===== src/rtl/addsub_nibble_sequencer.sv =====
// Nibble-serial add/subtract controller driving an external 4-bit combinational add/sub slice.
// Optional zero-result flag port enabled by defining ADDSUB_SEQ_ZERO_FLAG_EN.
module addsub_nibble_sequencer #(
  parameter int NIBBLES = 4
) (
  input  logic                   clk,
  input  logic                   rst_n,
  // Handshakes: a transfer happens on a rising edge where valid && ready are both 1;
  // the initiator holds valid and its payload stable until that edge.
  input  logic                   in_valid,
  output logic                   in_ready,
  input  logic [4*NIBBLES-1:0]   in_a,
  input  logic [4*NIBBLES-1:0]   in_b,
  input  logic                   in_sub,
  output logic [3:0]             sl_a,
  output logic [3:0]             sl_b,
  output logic                   sl_m,
  output logic                   sl_cin,
  input  logic [3:0]             sl_s,
  input  logic                   sl_cout,
  input  logic                   sl_v,
  output logic                   out_valid,
  input  logic                   out_ready,
  output logic [4*NIBBLES-1:0]   result,
  output logic                   carry,
  output logic                   overflow
`ifdef ADDSUB_SEQ_ZERO_FLAG_EN
  ,
  output logic                   zero
`endif
);

  localparam int W  = 4 * NIBBLES;
  localparam int IW = (NIBBLES > 1) ? $clog2(NIBBLES) : 1;
  localparam logic [IW-1:0] LAST_IDX = IW'(NIBBLES - 1);

  typedef enum logic [1:0] {
    S_IDLE = 2'd0,
    S_RUN  = 2'd1,
    S_DONE = 2'd2
  } state_e;

  // state_q is the observable FSM state for checkers.
  state_e          state_q;
  logic [W-1:0]    a_sh_q;
  logic [W-1:0]    b_sh_q;
  logic            op_q;
  logic            carry_reg_q;
  logic [IW-1:0]   idx_q;
  logic [W-1:0]    result_q;
  logic            carry_q;
  logic            overflow_q;
  logic [W-1:0]    result_d;
`ifdef ADDSUB_SEQ_ZERO_FLAG_EN
  logic            zero_q;
`endif

  // Slice sums enter at the MSB so the first nibble ends up at the bottom after NIBBLES shifts.
  generate
    if (NIBBLES == 1) begin : g_one
      assign result_d = sl_s;
    end else begin : g_many
      assign result_d = {sl_s, result_q[W-1:4]};
    end
  endgenerate

  always_ff @(posedge clk or negedge rst_n) begin
    if (!rst_n) begin
      state_q     <= S_IDLE;
      a_sh_q      <= '0;
      b_sh_q      <= '0;
      op_q        <= 1'b0;
      carry_reg_q <= 1'b0;
      idx_q       <= '0;
      result_q    <= '0;
      carry_q     <= 1'b0;
      overflow_q  <= 1'b0;
`ifdef ADDSUB_SEQ_ZERO_FLAG_EN
      zero_q      <= 1'b0;
`endif
    end else begin
      case (state_q)
        S_IDLE: begin
          if (in_valid) begin
            a_sh_q      <= in_a;
            b_sh_q      <= in_b;
            op_q        <= in_sub;
            carry_reg_q <= in_sub;  // +1 of two's complement for subtract
            idx_q       <= '0;
            state_q     <= S_RUN;
          end
        end
        S_RUN: begin
          result_q    <= result_d;
          carry_reg_q <= sl_cout;
          a_sh_q      <= a_sh_q >> 4;
          b_sh_q      <= b_sh_q >> 4;
          if (idx_q == LAST_IDX) begin
            idx_q      <= '0;
            carry_q    <= sl_cout;
            overflow_q <= sl_v;
`ifdef ADDSUB_SEQ_ZERO_FLAG_EN
            zero_q     <= (result_d == '0);
`endif
            state_q    <= S_DONE;
          end else begin
            idx_q <= idx_q + IW'(1);
          end
        end
        S_DONE: begin
          if (out_ready) begin
            state_q <= S_IDLE;
          end
        end
        default: begin
          state_q <= S_IDLE;
        end
      endcase
    end
  end

  always_comb begin
    in_ready  = (state_q == S_IDLE);
    out_valid = (state_q == S_DONE);
    sl_a      = (state_q == S_RUN) ? a_sh_q[3:0] : 4'h0;
    sl_b      = (state_q == S_RUN) ? b_sh_q[3:0] : 4'h0;
    sl_cin    = (state_q == S_RUN) ? carry_reg_q : 1'b0;
    sl_m      = op_q;
    result    = result_q;
    carry     = carry_q;
    overflow  = overflow_q;
  end

`ifdef ADDSUB_SEQ_ZERO_FLAG_EN
  assign zero = zero_q;
`endif

endmodule


===== config.mk =====
export PLATFORM = ihp-sg13g2
export DESIGN_NAME = addsub_nibble_sequencer
export DESIGN_NICKNAME = d
export VERILOG_FILES = /design/src/rtl/addsub_nibble_sequencer.sv
export SDC_FILE = /design/constraint.sdc
export NUM_CORES = 1
export LEC_CHECK = 0
export ABC_AREA = 1
export BUFFER_PORTS_ARGS = -buffer_cell sg13g2_buf_2
export CAP_MARGIN = 0
export CORE_ASPECT_RATIO = 1.2
export CORE_MARGIN = 24
export CORE_UTILIZATION = 58
export DETAILED_ROUTE_END_ITERATION = 8
export HOLD_SLACK_MARGIN = 0.12
export PLACE_DENSITY = 0.87
export SLEW_MARGIN = 20
export SYNTH_ARGS = -nofsm -noshare
export SYNTH_HDL_FRONTEND = slang
export SYNTH_SLANG_ARGS = --single-unit

===== constraint.sdc =====
create_clock -name clk -period 1.16 [get_ports clk]
set_input_delay 0.174 -clock clk [delete_from_list [all_inputs] [get_ports clk]]
set_output_delay 0.174 -clock clk [all_outputs]
set_load 0.02 [all_outputs]

==> impl_metrics.toml, run 1 <==
[setup_path]
cp-end-kind = "output pin"
crit_end = "sl_cin"
worstReg2RegEnd = "a_sh_q[11]"
r2r_slack_ns = 0.11
crit_start = "state_q[1]"
critPathLaunchType = "flop"
worst_ep_required_time_ns = 0.99
critPathKind = "flop to output pin"
critPathArrivalTime_ns = 0.91
cp_max_fo = 7
timing.rr.start = "state_q[1]"
ff2ff_path_depth = 9

[layout]
final_cells = 439
fin_nets = 484
n_antenna_cell = 0
synthToLayoutAreaGrowth_pct = 22.6
mostFrequentLayoutCell = "nand2_1"
final_cell_mix = "nand2_1 (147), buf_2 (80), dfrbpq_1 (55), buf_1 (31), nand3_1 (25)"
layout-drive-gt1-share = 0.219

[power_and_ir_drop]
max-vdd-ir-drop_v = 0.0124
p_leak_uw = 0.157
power_density_nw_per_um2 = 1290

[die]
coreArea_um2 = 7890
taps = 0
die_w_um = 132
dieArea_um2 = 19600
io_pins = 73
start_util = 0.619
die_h_um = 149
rows = 25

[clocking]
cts_buffers = 9
cts_tree = "built"
htreeDepth = 3
clk_pin_slew_worst_paths_ns = 0.05
cts_buffer_depth = 2
cts.sinks = 56
root_buffer = "buf_4"
insertion_delay_ns = 0.23

[synthesis]
yosysSeqAreaShare = 0.562
synth_comb_area_leader = "simple AND/OR/NAND/NOR gates"
synth_top_area_frac = 0.562
synth_seq_cells = 56
syn_avg_cell_area_um2 = 15.1
synth_mux_area_frac = 0.00743
yosysTopAreaCell = "dfrbpq_1"
synth_cells = 324
ys_types = 16
syn_nets = 367
yosys_warnings = 1
synthSimpleGateAreaFrac = 0.309
synthesis.area_um2 = 4880
synth_xor_area_frac = 0
synth_compound_area_frac = 0.0520
yosys-top-cells-area = "dfrbpq_1 (56%), nand2_1 (22%), nand3_1 (4.6%)"

[sta]
fmax_ghz = 0.926
drv_fanout = 0
hold_violations = 0
holdWs_ns = 0.125
worst_pin_slew_ns = 0.212
period_share = 0.931
relSlewSlack = 0.916
clock_skew_ns = 0.00407
fin_ws_ns = 0.0803
slew_violations = 0
setup-violations-final = 0
tns_ns = 0
period_minus_slack_ns = 1.08

[placed_design]
io_buffers = 72
gp_congestion = 0.531
pre_cts_ws_ns = 0.154
dp_hpwl_um = 7970
dp.cells = 417

[drt]
routed_via_density = 5.46
dr.pass1.iters = 4
via_count = 2398
wl_per_cell_um = 23.0
dr_wl_metal3_um = 4020
drtIter0Drc = 145
antenna_left = 0
wl_metal2_um = 5860
routed_wl_um = 10100
wl_metal4_um = 199
route.detailed.drc = 0

[global_routing]
grt_antenna_before_repair = 0
grt_remaining_overflow = 0
grt_pass1_vias = 2453
grt_usage = 0.0705
grt_max_degree = 9
grt_pass1_wl_um = 15600

[job]
max_cap_violations = 0

[worst_hold_path]
worstHoldPathType = "input pin to flop"

[run_status]
status = "completed"
-- synthesized netlist by cell type --
library cell and number:
nand2_1 147, dfrbpq_1 56, nand3_1 25, o21ai_1 20, inv_1 19, nor2_1 12, buf_2 10, nor2b_1 10
a21oi_1 8, buf_4 6, nand2b_1 3, buf_1 2, inv_4 2, mux2_1 2, buf_8 1, nand2_2 1
-- worst min-delay path by stage --
stage | start | end | slack [ns] | cells past startpoint
final | sl_s[0] | result[12] | 0.13 | 3
after global routing | sl_s[0] | result[12] | 0.12 | 3
after CTS | in_b[12] | b_sh_q[12] | 0.13 | 3
after detailed placement | sl_m | sl_m | 0.28 | 2
after global placement | result[1] | result[1] | 0.28 | 2
after floorplan | rst_n | a_sh_q[0] | 0.27 | 0
-- layer usage --
| metal | GRT usage | vias to the layer above | part of all wire |
|---|---|---|---|
| Metal2 | 0.190 | 1065 | 0.58 |
| Metal4 | 0 | 0 | 0.020 |
| Metal1 | - | 1284 | - |
| Metal3 | 0.103 | 49 | 0.40 |
| Metal5 | 0 | - | 0 |
-- cells by family after synthesis --
| kind of cell | after synthesis |
|---|---|
| AND/OR/NAND/NOR | 198 |
| AO/OA/AOI/OAI | 28 |
| flip-flops | 56 |
| buffers and inverters | 40 |
| multiplexers | 2 |
-- per-stage QoR --
stage               total power, uW  area [um^2]   util
detailed placement             7020         5640  0.714
floorplan                      6110         4880      -
global route                   8220         5990  0.759
finish                         7730         5990  0.759
CTS                            7700         5950  0.754
global placement               6890         5640  0.714
-- registers in the layout, indices dropped and copies added (netlist names) --
name / flops
a_sh_q: 16
b_sh_q: 16
result: 16
idx_q: 2
state_q: 2
carry: 1
carry_reg_q: 1
overflow: 1
sl_m: 1
-- final cells by class --
class	count	area [um^2]
sequential	56	2750
clock buffer	9	131
fill	363	1900
inverter	21	125
timing repair buffer	125	1180
multi-input combinational	228	1800
-- what timing repair did --
item                                    CTS  global route
setup buffers                             0             1
hold buffers                             11             1
endpoints found under the setup margin    0            10
hold endpoints to repair                 11             1
gates resized for setup                   0             7
-- where the power goes --
part | internal [uW] | switching, uW | total [uW]
registers | 3880 | 316 | 4200
clock network | 287 | 396 | 683
logic | 1110 | 1740 | 2850
total | 5280 | 2450 | 7730
-- worst max-delay path, cell delays in order (launching register included) --
cell	delay [ns]
dfrbpq_1	0.21
inv_4	0.04
nand2_2	0.11
buf_2	0.14
nor2b_1	0.06
buf_2	0.11
No activity file was read; power rests on OpenSTA's default activity.
==> inputs of run 2 (changes only) <==
- PLACE_DENSITY: 0.87 -> unset
- PLACE_DENSITY_LB_ADDON: unset -> 0.12
==> impl_metrics.toml, run 2 (synthesis results as in run 1) <==
[run_status]
status = "completed"

[sta]
period_share = 0.963
holdWs_ns = 0.130
tns_ns = 0
setup-violations-final = 0
drv_fanout = 0
clock_skew_ns = 0.00713
slew_violations = 0
fmax_ghz = 0.895
hold_violations = 0
period_minus_slack_ns = 1.12
grt_setup_unrepaired = "true"
worst_pin_slew_ns = 0.213
relSlewSlack = 0.915
fin_ws_ns = 0.0427

[die]
start_util = 0.619
die_h_um = 149
dieArea_um2 = 19600
taps = 0
die_w_um = 132
coreArea_um2 = 7890
rows = 25
io_pins = 73

[clocking]
insertion_delay_ns = 0.23
htreeDepth = 3
root_buffer = "buf_4"
cts.sinks = 56
clk_pin_slew_worst_paths_ns = 0.05
cts_buffers = 9
cts_buffer_depth = 2
cts_tree = "built"

[setup_path]
ff2ff_path_depth = 6
crit_start = "state_q[1]"
r2r_slack_ns = 0.12
worst_ep_required_time_ns = 0.99
worstReg2RegEnd = "b_sh_q[15]"
cp-end-kind = "output pin"
critPathLaunchType = "flop"
cp_max_fo = 5
timing.rr.start = "state_q[1]"
critPathArrivalTime_ns = 0.94
critPathKind = "flop to output pin"

[global_routing]
grt_pass1_vias = 2378
grt_usage = 0.0696
grt_antenna_before_repair = 0
grt_max_degree = 9
grt_remaining_overflow = 0
grt_pass1_wl_um = 15200

[power_and_ir_drop]
power_density_nw_per_um2 = 1300
max-vdd-ir-drop_v = 0.0118
p_comb_frac = 0.392
swShare = 0.315
p_leak_uw = 0.144
total_power_uw = 8020
p_switching_uw = 2520
internal_power_uw = 5500
clkPwrFrac = 0.086
pwr-share-seq = 0.522

[layout]
mostFrequentLayoutCell = "nand2_1"
n_antenna_cell = 0
fin_nets = 497
synthToLayoutAreaGrowth_pct = 26.1
layout-drive-gt1-share = 0.217
num-fill-cells = 359
final_cell_mix = "nand2_1 (147), buf_2 (77), dfrbpq_1 (54), buf_1 (42), nand3_1 (25)"
utilization = 0.780

[worst_hold_path]
hold_path_end = "b_sh_q[12]"
min_from = "in_b[12]"
worstHoldPathType = "input pin to flop"
hold_path_depth = 3

[drt]
routed_wl_um = 10200
routed_via_density = 5.40
via_count = 2443
antenna_left = 0
wl_per_cell_um = 22.6
dr.pass1.iters = 4
route.detailed.drc = 0
drtIter0Drc = 143

[placed_design]
gp_congestion = 0.552
pre_cts_ws_ns = 0.158
dp_hpwl_um = 7700
io_buffers = 72

[job]
max_cap_violations = 0
-- run 2: final cells by class --
class                           instances  area, um^2  share of cell area
Clock buffer                            9         131              0.0212
Inverter                               21         125              0.0203
Multi-Input combinational cell        228        1810               0.293
Sequential cell                        56        2750               0.446
Timing Repair Buffer                  138        1350               0.219
-- run 2: routing by layer --
metal	share of wire	up-vias	routed length [um]	GRT usage
Metal2	0.55	1077	5630	0.188
Metal1	-	1307	-	-
Metal3	0.40	59	4120	0.100
Metal4	0.045	0	464	0.000712
Metal5	0	-	0	0
-- run 2: worst max path at each step --
stage                             to  slack [ns]  depth (start not counted)
after floorplan              sl_a[0]        0.28                          5
after global placement    a_sh_q[13]        0.20                          6
after detailed placement   b_sh_q[8]        0.16                          7
after CTS                     sl_cin       0.002                          6
after global routing         sl_a[3]       -0.03                          6
final                        sl_a[2]        0.04                          6
-- run 2: metrics by stage --
step / cells / area [um^2]
final: 452 / 6160
after global routing: 452 / 6160
after CTS: 446 / 6050
after detailed placement: 418 / 5640
after global placement: 418 / 5640
after floorplan: 324 / 4880
-- run 2: what timing repair did --
item,CTS,global route
gates resized for setup,5,9
setup endpoints to repair,3,15
pin swaps,1,1
hold buffers,13,1
setup buffers,6,5
hold endpoints to repair,13,1
-- run 2: power groups by stage --
| stage | Combinational (uW) | Clock (uW) | Sequential, uW |
|---|---|---|---|
| after floorplan | 1790 | 0 | 4320 |
| after global placement | 2730 | 0 | 4200 |
| after detailed placement | 2820 | 0 | 4220 |
| after CTS | 2970 | 695 | 4180 |
| after global routing | 3500 | 776 | 4250 |
| final | 3150 | 687 | 4190 |
-- run 2: critical path, cell delays in order (launching register included) --
cell      delay [ns]
dfrbpq_2        0.21
inv_4           0.04
nand2_2         0.11
buf_8           0.12
buf_8           0.07
nor2b_1         0.05
buf_2           0.11
==> inputs of run 3 (changes only) <==
- CORE_MARGIN: 24 -> 20
- CORE_UTILIZATION: 58 -> 59
- CTS_BUF_LIST: unset -> sg13g2_buf_8
- clock period: 1.16 -> 1.3 ns (I/O delays scaled with it)
==> impl_metrics.toml, run 3 (synthesis results as in run 1) <==
[clocking]
cts_buffer_depth = 2
cts_tree = "built"
cts_setup_buffers = 0
clk_pin_slew_worst_paths_ns = 0.03
htreeDepth = 3
insertion_delay_ns = 0.17
cts_hold_buf = 0
cts.sinks = 56
root_buffer = "buf_8"
cts_buffers = 9
ctsResizeCount = 0

[drt]
drtIter0Drc = 94
via_count = 2255
route.detailed.drc = 0
routed_via_density = 5.32
dr.pass1.iters = 4
antenna_left = 0
routed_wl_um = 9210
wl_per_cell_um = 21.7

[placed_design]
dp.cells = 415
io_buffers = 72
pre_cts_ws_ns = 0.267
gp_congestion = 0.527
dp_hpwl_um = 7340

[global_routing]
grt_pass1_vias = 2331
grt_pass1_wl_um = 14800
grt_max_degree = 9
grt_usage = 0.0776
grt_antenna_before_repair = 0
grt_remaining_overflow = 0

[sta]
relSlewSlack = 0.903
grt_setup_unrepaired = "false"
tns_ns = 0
fmax_ghz = 0.869
clock_skew_ns = 0.00212
slew_violations = 0
period_minus_slack_ns = 1.15
fin_ws_ns = 0.149
period_share = 0.886
worst_pin_slew_ns = 0.244
drv_fanout = 0
hold_violations = 0
setup-violations-final = 0

[worst_hold_path]
min_from = "in_b[12]"
worstHoldPathType = "input pin to flop"
hold_path_depth = 3
hold_path_end = "b_sh_q[12]"

[layout]
mostFrequentLayoutCell = "nand2_1"
fin_nets = 469
n_antenna_cell = 0
layout-drive-gt1-share = 0.208
final_cell_mix = "nand2_1 (147), buf_2 (75), dfrbpq_1 (56), buf_1 (34), nand3_1 (25)"
final_cells = 424
synthToLayoutAreaGrowth_pct = 19.4

[die]
coreArea_um2 = 7800
rows = 25
die_w_um = 123
die_h_um = 140
dieArea_um2 = 17200
io_pins = 73
taps = 0
start_util = 0.626

[power_and_ir_drop]
power_density_nw_per_um2 = 1220
max-vdd-ir-drop_v = 0.0121
total_power_uw = 7100
p_leak_uw = 0.154

[setup_path]
r2r_slack_ns = 0.26
cp_max_fo = 8
ff2ff_path_depth = 6
worst_ep_required_time_ns = 1.11
crit_start = "state_q[0]"
worstReg2RegEnd = "a_sh_q[4]"
critPathArrivalTime_ns = 0.96
timing.rr.start = "state_q[0]"
cp-end-kind = "output pin"
critPathLaunchType = "flop"
critPathKind = "flop to output pin"

[run_status]
status = "completed"

[job]
max_cap_violations = 0
==> run 3: critical path, cell delays in order (launching register included) <==
cell and delay (ns):
dfrbpq_1 0.26, nand2_2 0.11, buf_2 0.13, buf_1 0.12, nor2b_1 0.07, buf_2 0.11
==> run 3: cell type report <==
| class | count | area (um^2) |
|---|---|---|
| Sequential cell | 56 | 2740 |
| Fill cell | 381 | 1970 |
| Multi-Input combinational cell | 228 | 1800 |
| Timing Repair Buffer | 110 | 951 |
| Clock buffer | 9 | 212 |
| Inverter | 21 | 125 |
==> run 3: how the worst max path moves through the flow <==
stage / end / slack, ns
floorplan: sl_a[0] / 0.40
CTS: sl_a[1] / 0.13
finish: sl_a[2] / 0.15
global route: sl_a[2] / 0.05
global placement: b_sh_q[8] / 0.32
detailed placement: b_sh_q[8] / 0.27
==> run 3: metal layers <==
metal | global-route usage | share of wire | routed length [um]
Metal4 | 0 | 0.024 | 222
Metal3 | 0.110 | 0.42 | 3850
Metal5 | 0 | 0 | 0
Metal2 | 0.215 | 0.56 | 5140
==> run 3: report_power, final <==
group,internal (uW),total (uW),switching (uW)
clock,509,891,381
combinational,949,2470,1520
sequential,3470,3740,270
==> run 3: per-stage QoR <==
| step | util | hold slack, ns | instance area [um^2] |
|---|---|---|---|
| floorplan | - | 0.268 | 4880 |
| global placement | 0.720 | 0.278 | 5620 |
| detailed placement | 0.720 | 0.284 | 5620 |
| CTS | 0.747 | 0.182 | 5830 |
| global route | 0.747 | 0.185 | 5830 |
| finish | 0.747 | 0.194 | 5830 |
